### config.mk
export PLATFORM = asap7
export DESIGN_NAME = adpll_loop_sequencer
export DESIGN_NICKNAME = d
export VERILOG_FILES = /design/src/rtl/adpll_loop_sequencer.sv
export SDC_FILE = /design/constraint.sdc
export NUM_CORES = 1
export LEC_CHECK = 0
export BUFFER_PORTS_ARGS = -buffer_cell BUFx3_ASAP7_75t_R
export CAP_MARGIN = 5
export CORE_UTILIZATION = 45
export CORNER = BC
export CTS_CLUSTER_DIAMETER = 8
export DETAILED_ROUTE_END_ITERATION = 6
export PLACE_DENSITY = 0.71
export SETUP_SLACK_MARGIN = 50.0
export SLEW_MARGIN = 20
export SYNTH_ARGS = -nofsm -noshare
export SYNTH_HDL_FRONTEND = slang
export SYNTH_SLANG_ARGS = --single-unit
### constraint.sdc
# times in ps, capacitances in fF
create_clock -name fpga_clk_i -period 165 [get_ports fpga_clk_i]
set_input_delay 24.75 -clock fpga_clk_i [delete_from_list [all_inputs] [get_ports fpga_clk_i]]
set_output_delay 24.75 -clock fpga_clk_i [all_outputs]
set_load 2 [all_outputs]
### src/rtl/adpll_loop_sequencer.sv
// rtl/adpll_loop_sequencer.sv - ADPLL window sequencer driving the UpDownCounter
//
// Turns phase-detector early/late flags into up/down/hold instructions for the
// UpDownCounter over fixed measurement windows. At each window end it waits one
// cycle for the last instruction to land, samples the counter value, clears the
// counter, publishes the signed sum and updates the lock tracker.
//
// Ports:
//   fpga_clk_i      in   1      clock, all logic on rising edge
//   reset_n_i       in   1      synchronous active-low reset
//   enable_i        in   1      1 = run windows, 0 = abort to idle
//   early_i         in   1      reference leads DCO
//   late_i          in   1      reference lags DCO
//   counter_val_i   in   WIDTH  UpDownCounter value (two's complement)
//   count_instr_o   out  2      00 hold, 01 up, 10 down
//   clear_o         out  1      UpDownCounter clear
//   sample_o        out  WIDTH  last captured window sum (signed)
//   sample_valid_o  out  1      one-cycle strobe when sample_o updates
//   locked_o        out  1      lock indicator

module adpll_loop_sequencer #(
  parameter int WIDTH      = 20,
  parameter int WINDOW_LEN = 64,
  parameter int LOCK_TOL   = 4,
  parameter int LOCK_COUNT = 8
) (
  input  logic             fpga_clk_i,
  input  logic             reset_n_i,
  input  logic             enable_i,
  input  logic             early_i,
  input  logic             late_i,
  input  logic [WIDTH-1:0] counter_val_i,
  output logic [1:0]       count_instr_o,
  output logic             clear_o,
  output logic [WIDTH-1:0] sample_o,
  output logic             sample_valid_o,
  output logic             locked_o
);

  localparam int WIN_W  = (WINDOW_LEN > 1) ? $clog2(WINDOW_LEN) : 1;
  localparam int LOCK_W = $clog2(LOCK_COUNT + 1);

  // Guard limits sit one step inside the representable range: the counter
  // applies an instruction one cycle after we issue it, so one more step may
  // still be in flight when the guard trips.
  localparam logic signed [WIDTH-1:0] UP_LIMIT = {1'b0, {(WIDTH-2){1'b1}}, 1'b0};
  localparam logic signed [WIDTH-1:0] DN_LIMIT = {1'b1, {(WIDTH-2){1'b0}}, 1'b1};
  localparam logic signed [WIDTH-1:0] TOL_POS  = WIDTH'(LOCK_TOL);
  localparam logic signed [WIDTH-1:0] TOL_NEG  = -TOL_POS;

  localparam logic [1:0] INSTR_HOLD = 2'b00;
  localparam logic [1:0] INSTR_UP   = 2'b01;
  localparam logic [1:0] INSTR_DOWN = 2'b10;

  typedef enum logic [2:0] {
    IDLE,
    COUNT,
    SETTLE,
    SAMPLE,
    CLEAR
  } state_t;

  state_t             state, state_nxt;
  logic [WIN_W-1:0]   win_cnt, win_cnt_nxt;
  logic [LOCK_W-1:0]  lock_cnt, lock_cnt_nxt;
  logic [1:0]         instr_nxt;
  logic               clear_nxt;
  logic [WIDTH-1:0]   sample_nxt;
  logic               valid_nxt;
  logic               locked_nxt;

  logic signed [WIDTH-1:0] cval;
  logic                    up_req;
  logic                    dn_req;
  logic                    in_tol;

  assign cval   = $signed(counter_val_i);
  assign up_req = early_i & ~late_i;
  assign dn_req = late_i & ~early_i;
  // The symmetric band test rejects the most-negative value on its own.
  assign in_tol = (cval >= TOL_NEG) && (cval <= TOL_POS);

  always_ff @(posedge fpga_clk_i) begin
    if (!reset_n_i) begin
      state          <= IDLE;
      win_cnt        <= '0;
      lock_cnt       <= '0;
      count_instr_o  <= INSTR_HOLD;
      clear_o        <= 1'b1;
      sample_o       <= '0;
      sample_valid_o <= 1'b0;
      locked_o       <= 1'b0;
    end else begin
      state          <= state_nxt;
      win_cnt        <= win_cnt_nxt;
      lock_cnt       <= lock_cnt_nxt;
      count_instr_o  <= instr_nxt;
      clear_o        <= clear_nxt;
      sample_o       <= sample_nxt;
      sample_valid_o <= valid_nxt;
      locked_o       <= locked_nxt;
    end
  end

  // Outputs are computed for the next cycle, so each state's values here
  // become visible while the FSM sits in the following state.
  always_comb begin
    state_nxt    = state;
    win_cnt_nxt  = win_cnt;
    lock_cnt_nxt = lock_cnt;
    instr_nxt    = INSTR_HOLD;
    clear_nxt    = 1'b0;
    sample_nxt   = sample_o;
    valid_nxt    = 1'b0;
    locked_nxt   = locked_o;

    if (!enable_i) begin
      state_nxt    = IDLE;
      win_cnt_nxt  = '0;
      clear_nxt    = 1'b1;
      lock_cnt_nxt = '0;
      locked_nxt   = 1'b0;
    end else begin
      case (state)
        IDLE: begin
          state_nxt   = COUNT;
          win_cnt_nxt = '0;
        end
        COUNT: begin
          if (up_req && (cval < UP_LIMIT)) begin
            instr_nxt = INSTR_UP;
          end else if (dn_req && (cval > DN_LIMIT)) begin
            instr_nxt = INSTR_DOWN;
          end
          if (win_cnt == WIN_W'(WINDOW_LEN - 1)) begin
            state_nxt = SETTLE;
          end else begin
            win_cnt_nxt = win_cnt + WIN_W'(1);
          end
        end
        SETTLE: begin
          state_nxt = SAMPLE;
        end
        SAMPLE: begin
          state_nxt  = CLEAR;
          sample_nxt = counter_val_i;
          valid_nxt  = 1'b1;
          clear_nxt  = 1'b1;
          if (in_tol) begin
            if (lock_cnt < LOCK_W'(LOCK_COUNT)) begin
              lock_cnt_nxt = lock_cnt + LOCK_W'(1);
            end
            locked_nxt = (lock_cnt_nxt == LOCK_W'(LOCK_COUNT));
          end else begin
            lock_cnt_nxt = '0;
            locked_nxt   = 1'b0;
          end
        end
        CLEAR: begin
          state_nxt   = COUNT;
          win_cnt_nxt = '0;
        end
        default: begin
          state_nxt = IDLE;
          clear_nxt = 1'b1;
        end
      endcase
    end
  end

endmodule
* Word-level counts from Yosys, hierarchy flattened
Cells that the tools add are included.
Word-level totals: latch bits 0, bits in writable memories 0, ROM bits 0, word-level logic and storage cells 57, bits of input ports 25, output and inout port bits 25, memories 0, flip-flop bits (word level) 38
Cells by class: equality and inequality tests 8, order comparisons 5, $mul 0, divide/modulo/power cells 0, bitwise logic cells 7, mux-type cells 14, reductions and logical operators 12, shift operators 0, add/subtract/negate cells 2
Operator list (number):
- greater-or-equal comparator 20 x 3 -> 1 bit (second input constant) | 1
- > comparator 20 bit (second input constant) | 1
- <= comparator 20 x 4 -> 1 bit (second input constant) | 1
- less-than comparator 20 bit (second input constant) | 1
- two-way mux 4 bit | 5
- case mux 3 bit (4 select lines) | 1
- case mux 6 bit (2 select lines) | 1
- OR reduction 4 bit | 2
- adder 6 x 1 -> 6 bit (second input constant) | 1
- == test 3 x 2 -> 1 bit (second input constant) | 2
- == test 6 bit (second input constant) | 1
- two-way mux 6 bit | 1
- AND reduction 2 bit | 3
- inverter 1 bit | 5
- adder 4 x 1 -> 4 bit (second input constant) | 1
- == test 4 bit (second input constant) | 1
- less-than comparator 4 bit (second input constant) | 1
- two-way mux 1 bit | 4
- != test 2 bit (second input constant) | 2
- == test 3 x 1 -> 1 bit (second input constant) | 1
- == test 3 bit (second input constant) | 1
- logical AND 1 bit | 3
- logical NOT 3 bit | 1
- two-way mux 3 bit | 1
- 5 further kinds | 6

* Depth between registers and ports, before layout
Gate-level depths: netlist of run 1.
depth in word-level cells 7, gate-level depth with buffers 7, mapped depth without buffers 5

* Least setup slack after synthesis of run 1
No wires, ideal clock.
kind register to register, from register win_cnt[0], to register win_cnt[0], stages on the path, launching flop included 6, buffers on the path 0, arrival 156.1 ps, setup slack -6.4 ps, library setup time 15.3 ps, data required time 149.7 ps, clock period less this slack 171.4 ps, cells stage by stage DFFHQNx1 -> OR5x1 -> OAI21x1 -> AO21x2 -> OR2x2 -> AND3x1
On the way: word-level cells in the longest chain between the ends 3, elaborated cells between the ends (all ways) 6, classes of those cells add/sub (1); eq/ne (2); mux (2); reduce/logical (1)
RTL lines:
- start, declared | line 64 | logic [WIN_W-1:0] win_cnt, win_cnt_nxt;
- start signal, assigned | line 95 | win_cnt <= win_cnt_nxt;
- adder 6 x 1 -> 6 bit or == test 6 bit (tied branches) | line 138, 135
- two-way mux 6 bit or != test 2 bit (tied branches)
- case mux 6 bit (2 select lines) or AND reduction 2 bit (tied branches)
Parallel ways exist; a longest one is shown, timed or not. The select of a mux whose other input is x is not followed. A chain may end at the register's enable or synchronous reset.

* Worst setup path in the final report of run 1
from register win_cnt[3], to register win_cnt[1]
On the way: word-level cells in the longest chain between the ends 3
RTL lines:
- == test 6 bit | line 135 | if (win_cnt == WIN_W'(WINDOW_LEN - 1)) begin
- != test 2 bit (no line)
- AND reduction 2 bit (no line)
No other way between the ends.

==> impl_metrics.csv, run 1 <==
group,metric,value,unit
power,power,0.646,mW
timing,holdWs,4.34,ps
min_path,holdCritPathClass,"input port to flop",
place,port_buffers,49,
floorplan,core_area,55.1,um2
worst_setup_path,crit_path_max_fanout,4,
layout,n_antenna_cell,0,
timing,hold_viol_final,0,
timing,worst_slew_pin_slew,37.8,ps
timing,setup_violations,0,
place,hpwl,414,um
layout,drive_above_1_share,0.525,
worst_setup_path,rrSetupSlack,9,ps
timing,fmax,6410,MHz
floorplan,start_util,0.475,
place,routabilityCongestion,0.521,
cts,cts_tree,"built",
cts,cts_root_buf,"BUFx2",
route,drc,0,
timing,max_slew_margin,0.882,
status,status,"complete, no violations",
cts,clock-sinks,38,
worst_setup_path,cp.arrival,185,ps
layout,area_growth,42.8,%
worst_setup_path,critPathLaunch,"win_cnt[3]",
timing,min_period_over_period,0.946,
timing,slew_violations,0,
layout,final_cell_area,37.4,um2
layout,fin_util,0.678,
worst_setup_path,slowest_stage,"DFFHQNx1",
floorplan,die_x,9.63,um
power,switching_share,0.235,
place,placed_cells,321,
power,power.internal,0.494,mW
route,drt_pass1_iterations,4,
synth,yosys.cell_types.count,28,
worst_setup_path,reg2reg_to,"win_cnt[1]",
power,p_leak,28.5,nW
timing,skew,3.69,ps
synth,yosys_warnings,1,
global_routing,grt_pass1_wl,935,um
route,ant_nets,0,
power,power.switching,0.152,mW
worst_setup_path,cp-endpoint,"win_cnt[1]",
power,power_density,17300,nW/um2
layout,register_area,11.1,um2
timing,rsz0062_at_grt,"yes",
global_routing,grt_usage,0.0797,
cts,htreeDepth,2,
place,placement.cell_area,33.4,um2
worst_setup_path,cp-end-kind,"flop",
worst_setup_path,crit_chain,"OR5x1 -> BUFx3 -> NOR2x1 -> OR3x2 -> NAND2x2 -> AOI22x1",
route,drt_iter0_markers,74,
synth,synth-seq-cells,38,
synth,avgSynthCellArea,0.126,um2
worst_setup_path,startpoint_type,"flop",
synth,synthTopCellsByArea,"DFFHQNx1 (42%), OA211x2 (9.8%), AO21x1 (8.4%), INVx1 (6.0%), AND3x1 (3.0%)",
cts,cts_buffer_depth,2,
power,peakVddDrop,0.00503,V
synth,seq_area_frac_synth,0.423,
layout,final_cell_mix,"BUFx3 (90), DFFHQNx1 (36), INVx1 (34), AO21x1 (25), OA211x2 (22)",
global_routing,grt_pass1_vias,2151,
power,pwr-share-clk,0.338,
floorplan,rows,27,
layout,layout_commonest_cell,"BUFx3",
global_routing,grt-ovfl-total,0,
timing,period_needed,156,ps
cts,clock_latency,39,ps
layout,layout.nets,329,
floorplan,die_height,9.63,um
cts,numCtsBuffers,5,
route,viasPerCell,6.45,
synth,yosysTopAreaCell,"DFFHQNx1",
floorplan,io_pins,50,
route,vias,2316,
synth,postSynthCellCount,208,
layout,finalNonFillerCells,359,
power,p_comb_frac,0.120,
layout,n_fill_cell,302,
timing,setup_tns,0,ps
worst_setup_path,cp.required,194,ps
synth,synth_largest_type_area_fraction,0.423,
route,wl_per_cell,1.65,um
worst_setup_path,criticalPathCategory,"flop to flop",
run,cap_violations,0,
floorplan,die_area,92.7,um2
place,place_ws,-6.04,ps
timing,worst_slack,8.93,ps
worst_setup_path,r2r_cells,6,
worst_setup_path,r2r-start,"win_cnt[3]",
route,wl,594,um
worst_setup_path,crit_path_max_incr_delay,44,ps
layout,multi_input_area,12.9,um2
power,power_frac_seq,0.543,
cts,clk_transition_reported_paths,26,ps
global_routing,grt_max_degree,25,
synth,syn_area,26.2,um2
synth,syn-num-nets,233,
power groups by stage:
stage / clock [mW] / combinational (mW) / sequential (mW)
finish: 0.218 / 0.0772 / 0.350
global route: 0.231 / 0.0800 / 0.351
CTS: 0.221 / 0.0756 / 0.350
detailed placement: 0 / 0.0706 / 0.365
global placement: 0 / 0.0705 / 0.364
floorplan: 0 / 0.0341 / 0.365
state kept, by name, indices dropped and copies added (netlist names):
register	count
count_instr_o	2
win_cnt	6
locked_o	1
sample_valid_o	1
sample_o	20
state	3
clear_o	1
lock_cnt	4
synthesized netlist by cell type:
cell type,number
NAND2x1,9
NOR3x2,1
OAI21x1,3
OR5x1,4
AND3x2,1
OA21x2,7
OR3x1,6
AOI22x1,2
DFFHQNx1,38
BUFx2,9
AND5x1,2
AND2x2,1
INVx2,1
INVx1,36
AO21x1,25
AO21x2,2
NOR2x1,5
AND4x2,2
AND3x1,9
AOI21x1,4
BUFx4f,1
BUFx3,3
OA221x2,1
AND4x1,7
OR4x1,2
OA22x2,2
OA211x2,22
OR2x2,3
cell type report:
cell class	instances	share of cell area
Multi-Input combinational cell	121	0.345
Tap cell	54	0.0421
Inverter	37	0.0452
Sequential cell	38	0.297
Timing Repair Buffer	101	0.250
Clock buffer	8	0.0211
worst max-delay path: cells and delay by family, from the launching register on:
| family | cells | cell delay, ps |
|---|---|---|
| simple gates | 4 | 72 |
| flops | 1 | 44 |
| buf+inv | 1 | 17 |
| compound gates | 1 | 11 |
cell families after synthesis:
| family | Yosys count | synth area share |
|---|---|---|
| flops | 38 | 0.423 |
| buf+inv | 50 | 0.102 |
| compound gates | 68 | 0.279 |
| simple gates | 52 | 0.196 |
metal layers:
layer  up-vias  track usage  wire length, um
M7           -            0                0
M6           0            0                0
M5           0       0.0279               30
M4          37       0.0249               55
M3         140        0.159              288
M2        1220        0.176              220
M1         919            -                -
worst min-delay path by stage:
| stage | from | endpoint | slack, ps | cells after the start |
|---|---|---|---|---|
| global placement | win_cnt[2] | win_cnt[2] | 38 | 1 |
| global route | counter_val_i[7] | sample_o[7] | 2 | 2 |
| CTS | counter_val_i[0] | sample_o[0] | 4 | 2 |
| finish | counter_val_i[0] | sample_o[0] | 4 | 2 |
| floorplan | early_i | count_instr_o[0] | 25 | 1 |
| detailed placement | win_cnt[2] | win_cnt[2] | 38 | 1 |
what timing repair did:
item / in CTS / in global routing
resized for setup: 10 / 4
hold buffers: 2 / 0
setup buffers: 17 / 9
endpoints found under the hold margin: 2 / 0
cloned: 2 / 0
setup endpoints to repair: 62 / 63
pin swaps: 7 / 6
No activity file was read; power rests on OpenSTA's default activity.
==> run 2: changes to the inputs <==
--- a/config.mk
+++ b/config.mk
@@ -11,6 +11,7 @@
 export CORNER = BC
 export CTS_CLUSTER_DIAMETER = 8
 export DETAILED_ROUTE_END_ITERATION = 6
+export MAX_ROUTING_LAYER = M5
 export PLACE_DENSITY = 0.71
 export SETUP_SLACK_MARGIN = 50.0
 export SLEW_MARGIN = 20
==> run 2 against run 1 <==
Against the previous run: cell count up 0.84%; flip-flop and latch count stayed put; non-clock buffer count increased by 3; critical path depth did not move; largest power group unchanged; design area is 0.86% higher; sequential share of layout area is 0.25 points lower; first-iteration DRC count decreased by 35%; sequential power about the same.
==> impl_metrics.csv, run 2 (synthesized netlist as in run 1, its figures left out) <==
group,metric,value,unit
cts,clk_transition_reported_paths,27,ps
cts,cts_tree,"built",
global_routing,grt_pass1_wl,942,um
floorplan,start_util,0.475,
min_path,min_path_cells,2,
timing,setup_violations,0,
place,hpwl,421,um
route,viasPerCell,6.26,
worst_setup_path,crit_chain,"OR5x1 -> BUFx3 -> NOR2x1 -> OR3x2 -> NAND2x2 -> AOI22x1",
timing,worst_slew_pin_slew,38.1,ps
power,peakVddDrop,0.00488,V
worst_setup_path,r2r_cells,6,
worst_setup_path,startpoint_type,"flop",
layout,drive_above_1_share,0.532,
timing,hold_viol_final,0,
floorplan,die_height,9.63,um
floorplan,die_area,92.7,um2
cts,clock_latency,39,ps
route,m2Wirelength,221,um
floorplan,core_area,55.1,um2
worst_setup_path,cp.required,194,ps
cts,numCtsBuffers,5,
route,wl_per_cell,1.66,um
global_routing,grt_max_degree,25,
timing,rsz0062_at_grt,"yes",
route,drt_iter0_markers,48,
floorplan,io_pins,50,
worst_setup_path,criticalPathCategory,"flop to flop",
timing,min_period_over_period,0.967,
route,wl_m3,292,um
route,ant_nets,0,
cts,htreeDepth,2,
status,status,"complete, no violations",
global_routing,grt-ovfl-total,0,
layout,layout_commonest_cell,"BUFx3",
run,cap_violations,0,
timing,fmax,6270,MHz
place,port_buffers,49,
route,vias,2267,
worst_setup_path,cp.arrival,189,ps
global_routing,grt_pass1_vias,2073,
floorplan,rows,27,
cts,clock-sinks,38,
timing,holdWs,3.89,ps
power,power,0.674,mW
place,routabilityCongestion,0.563,
global_routing,grt_usage,0.105,
layout,n_antenna_cell,0,
layout,layout.nets,332,
worst_setup_path,slowest_stage,"DFFHQNx1",
layout,area_growth,44.0,%
cts,cts_buffer_depth,2,
power,power_density,17900,nW/um2
route,drc,0,
route,drt_pass1_iterations,3,
worst_setup_path,cp-end-kind,"flop",
layout,largest_reg_flops,20,
route,wl,602,um
timing,slew_violations,0,
layout,fin_util,0.684,
route,m4_length,54,um
layout,top_regs,"sample_o x20, win_cnt x6, lock_cnt x4",
timing,skew,3.57,ps
timing,period_needed,160,ps
floorplan,die_x,9.63,um
power,p_leak,29.1,nW
worst_setup_path,crit_path_max_incr_delay,44,ps
cts,cts_root_buf,"BUFx2",
timing,max_slew_margin,0.881,
min_path,holdCritPathClass,"input port to flop",
worst_setup_path,crit_path_max_fanout,4,
layout,regMostFlops,"sample_o",
layout,final_cell_mix,"BUFx3 (94), DFFHQNx1 (36), INVx1 (34), AO21x1 (25), OA211x2 (22)",
==> run 2: cell count changes in the layout (fill, tap and decap cells not counted) <==
cell | previous run | this run
BUFx2 | 8 | 7
AND3x1 | 9 | 8
BUFx4f | 1 | 0
BUFx3 | 90 | 94
INVx2 | 1 | 2
AND3x2 | 0 | 1
BUFx12 | 1 | 2
BUFx6f | 9 | 8
==> run 2: per-layer routing <==
layer  global-route usage  vias to the layer above  part of all wire
M1                      -                      925                 -
M2                  0.175                     1174              0.37
M3                  0.167                      133              0.49
M4                 0.0245                       35             0.090
M5                 0.0270                        0             0.053
M6                      -                        0                 0
M7                      -                        -                 0
==> run 2: worst max-delay path: cells and delay by family, from the launching register on <==
kind	cells	cell delay (ps)
compound gates	1	11
buf+inv	1	18
flops	1	44
simple gates	4	76
==> run 2: path summary, 6_finish.rpt <==
| check | startpoint | to | slack, ps |
|---|---|---|---|
| worst min-delay path | counter_val_i[0] | sample_o[0] | 4 |
| worst max register to register | win_cnt[3] | win_cnt[1] | 5 |
| worst max-delay path | win_cnt[3] | win_cnt[1] | 5 |
| worst min register to register | win_cnt[4] | win_cnt[4] | 46 |
==> run 2: cell type report <==
cell class | instances | area, um2
clock buffers | 7 | 0.831
inverters | 37 | 1.68
repair buffers | 104 | 9.54
flip-flops and latches | 38 | 11.1
multi-input cells | 121 | 12.9
well taps | 54 | 1.57
clock inverters | 1 | 0.0729
fillers | 297 | 17.4
==> run 2: timing repair <==
item	CTS	global route
endpoints found under the setup margin	62	62
gates cloned	2	0
hold buffers	2	0
setup buffers	19	10
resized for setup	11	2
hold endpoints to repair	2	0
pin swaps	11	4
==> run 2: stage by stage <==
step                      cells  instance area (um2)  setup slack [ps]  setup TNS [ps]
after floorplan             208                 26.7             -2.66           -2.66
after global placement      321                 33.4             -4.71           -6.28
after detailed placement    321                 33.4             -5.38           -8.74
after CTS                   352                 36.8              7.54               0
after global routing        362                 37.7              2.92               0
final                       362                 37.7              5.49               0
==> run 2: where the power goes <==
part           leakage (nW)  total, mW  switching [mW]  internal [mW]
clock network         0.723      0.246           0.120          0.126
registers              6.32      0.350         0.00163          0.349
logic                  22.0     0.0772          0.0361         0.0411
==> run 3: changes to the inputs <==
--- a/config.mk
+++ b/config.mk
@@ -5,6 +5,7 @@
 export SDC_FILE = /design/constraint.sdc
 export NUM_CORES = 1
 export LEC_CHECK = 0
+export ABC_AREA = 1
 export BUFFER_PORTS_ARGS = -buffer_cell BUFx3_ASAP7_75t_R
 export CAP_MARGIN = 5
 export CORE_UTILIZATION = 45
@@ -12,7 +13,7 @@
 export CTS_CLUSTER_DIAMETER = 8
 export DETAILED_ROUTE_END_ITERATION = 6
 export MAX_ROUTING_LAYER = M5
-export PLACE_DENSITY = 0.71
+export PLACE_DENSITY = 0.7
 export SETUP_SLACK_MARGIN = 50.0
 export SLEW_MARGIN = 20
 export SYNTH_ARGS = -nofsm -noshare
==> run 3 against run 2 <==
Against the previous run: first-iteration DRC count is 40% lower; wire length fell by 11%; synthesized cell count rose by 16%; combinational power up 14%; non-clock buffer count fell by 8; sequential power about the same; critical path type unchanged; highest routed layer unchanged.
==> impl_metrics.csv, run 3 <==
group,metric,value,unit
layout,n_antenna_cell,0,
layout,layout_commonest_cell,"BUFx3",
status,status,"complete, no violations",
synth,postSynthCellCount,241,
synth,avgSynthCellArea,0.122,um2
run,cap_violations,0,
worst_setup_path,crit_chain,"INVx2 -> NAND3x2 -> INVx6 -> NAND2x2 -> BUFx3 -> NAND2x1 -> OA211x2",
timing,worst_slew_pin_slew,42.9,ps
route,drt_pass1_iterations,3,
synth,syn-num-nets,266,
power,power_frac_seq,0.532,
cts,numCtsBuffers,5,
floorplan,start_util,0.467,
layout,n_fill_cell,337,
power,power.switching,0.164,mW
place,port_buffers,49,
timing,skew,3.46,ps
worst_setup_path,path_delay_family,"flip-flops",
route,ant_nets,0,
timing,min_period_over_period,0.929,
timing,rsz0062_at_grt,"yes",
synth,syn_area,29.4,um2
floorplan,rows,29,
layout,layout.nets,360,
layout,largest_reg_flops,20,
worst_setup_path,criticalPathCategory,"flop to flop",
timing,worst_slack,11.6,ps
synth,synth_comb_area_leader,"simple AND/OR/NAND/NOR gates",
timing,slew_violations,0,
timing,setup_violations,0,
cts,clock_latency,39,ps
synth,synthAdderAreaFrac,0,
synth,yosys.cell_types.count,25,
timing,hold_viol_final,0,
place,routabilityCongestion,0.554,
layout,top_regs,"sample_o x20, win_cnt x6, lock_cnt x4",
cts,clk_transition_reported_paths,26,ps
synth,yosys.area_share.xor_xnor,0.0273,
power,p_comb_frac,0.134,
synth,synthFlopType,"DFFHQNx1",
worst_setup_path,cp.required,204,ps
synth,synth_largest_type_area_fraction,0.377,
cts,cts_buffer_depth,2,
power,pwr-share-clk,0.334,
global_routing,grt_pass1_vias,2259,
route,drt_iter0_markers,29,
timing,period_needed,153,ps
worst_setup_path,crit_path_max_fanout,5,
global_routing,grt_max_degree,21,
route,m4_length,33,um
route,wl,536,um
synth,synth_compound_area_frac,0.199,
route,wl_m3,255,um
cts,clock-sinks,38,
route,wl_per_cell,1.36,um
synth,synth_most_common_cell,"INVx1",
synth,synth_simple_gate_area_share,0.292,
timing,max_slew_margin,0.866,
timing,fmax,6520,MHz
synth,synthArstFlopShare,0,
floorplan,die_height,10.1,um
global_routing,grt-ovfl-total,0,
place,place_ws,0.233,ps
route,m2Wirelength,220,um
synth,yosys_warnings,1,
layout,regMostFlops,"sample_o",
worst_setup_path,slowest_stage,"DFFHQNx1",
synth,seq_area_frac_synth,0.377,
worst_setup_path,cp-end-kind,"flop",
place,hpwl,393,um
synth,synth-seq-cells,38,
power,peakVddDrop,0.00387,V
floorplan,io_pins,50,
floorplan,die_x,10.1,um
worst_setup_path,startpoint_type,"flop",
floorplan,core_area,63.0,um2
power,power.internal,0.495,mW
route,vias,2211,
layout,fin_util,0.638,
global_routing,grt_usage,0.0888,
floorplan,die_area,102,um2
worst_setup_path,cp.arrival,192,ps
layout,drive_above_1_share,0.452,
worst_setup_path,path_buf_inv,3,
layout,area_growth,36.6,%
power,switching_share,0.249,
synth,netlist_top_cells_count,"INVx1 (46), NAND2x1 (39), DFFHQNx1 (38)",
power,power_density,16400,nW/um2
power,p_leak,29.9,nW
layout,final_cell_mix,"BUFx3 (90), INVx1 (45), NAND2x1 (39), DFFHQNx1 (35), NOR2x1 (22)",
worst_setup_path,crit_path_max_incr_delay,44,ps
min_path,holdCritPathClass,"input port to flop",
synth,synthTopCellsByArea,"DFFHQNx1 (38%), NAND2x1 (12%), OA211x2 (8.3%), NOR2x1 (7.1%), INVx1 (6.8%)",
cts,cts_root_buf,"BUFx2",
cts,htreeDepth,2,
global_routing,grt_pass1_wl,890,um
cts,cts_tree,"built",
synth,yosysTopAreaCell,"DFFHQNx1",
route,viasPerCell,5.61,
route,drc,0,
==> run 3: changes by cell type after synthesis, moves of 4 or more <==
cell / change
AND2x2: +4
AO21x1: -19
AOI21x1: +8
INVx1: +10
NAND2x1: +30
NAND3x1: +7
NOR2x1: +19
OAI21x1: +4
OR3x1: -6
OR5x1: -4
==> run 3: layout make-up <==
type / instances / area, um2 / share of cell area
Multi-Input combinational cell: 145 / 15.5 / 0.386
Sequential cell: 38 / 11.1 / 0.277
Timing Repair Buffer: 96 / 8.75 / 0.218
Inverter: 49 / 2.33 / 0.0581
Tap cell: 58 / 1.69 / 0.0421
Clock buffer: 8 / 0.787 / 0.0196
==> run 3: timing repair <==
| item | 4_1_cts | 5_1_grt |
|---|---|---|
| setup buffers | 26 | 6 |
| endpoints found under the setup margin | 62 | 63 |
| cloned | 1 | 1 |
| gates resized for setup | 16 | 3 |
| hold buffers | 0 | 0 |
| endpoints found under the hold margin | 0 | 0 |
| pin swaps | 4 | 3 |
==> run 3: cells by family after synthesis <==
kind of cell	after synthesis
buffers and inverters	58
DFF	38
xor gates and xnor gates	5
AOI/OAI and AO/OA	52
and+or+nand+nor	88
==> run 3: final timing paths <==
| path | start | end | slack (ps) | cells past startpoint |
|---|---|---|---|---|
| setup / recovery | state[0] | sample_o[16] | 12 | 7 |
| hold / removal | counter_val_i[15] | sample_o[15] | 4 | 2 |
| setup reg to reg | state[0] | sample_o[16] | 12 | 7 |
| hold reg to reg | win_cnt[4] | win_cnt[4] | 42 | 1 |
==> run 3: power by group through the flow <==
stage                     Sequential, mW  Clock (mW)  Combinational (mW)
final                              0.351       0.220              0.0883
after global routing               0.352       0.235              0.0919
after CTS                          0.351       0.222              0.0870
after detailed placement           0.366           0              0.0800
after global placement             0.366           0              0.0797
after floorplan                    0.365           0              0.0463
==> run 3: worst register-to-register path: cells and delay by family (launching register included) <==
family,cells,stage delay (ps)
AO/OA/AOI/OAI,1,25
buffers and inverters,3,42
flip-flops,1,44
AND/OR/NAND/NOR,3,43
==> run 3: routing by layer <==
layer / global-route usage / part of all wire
M6: - / 0
M2: 0.143 / 0.41
M5: 0.0275 / 0.050
M4: 0.0268 / 0.062
M3: 0.136 / 0.48
M7: - / 0
==> run 3: per-stage QoR <==
stage	setup TNS (ps)	cell area, um2	total power, mW	hold slack [ps]	instances
after floorplan	-0.0705	29.6	0.411	32.6	241
final	0	40.2	0.660	4.27	394
after CTS	0	39.5	0.661	3.43	387
after global routing	0	40.2	0.678	0.819	394
after detailed placement	0	35.9	0.446	41.6	352
after global placement	0	35.9	0.445	41.2	352
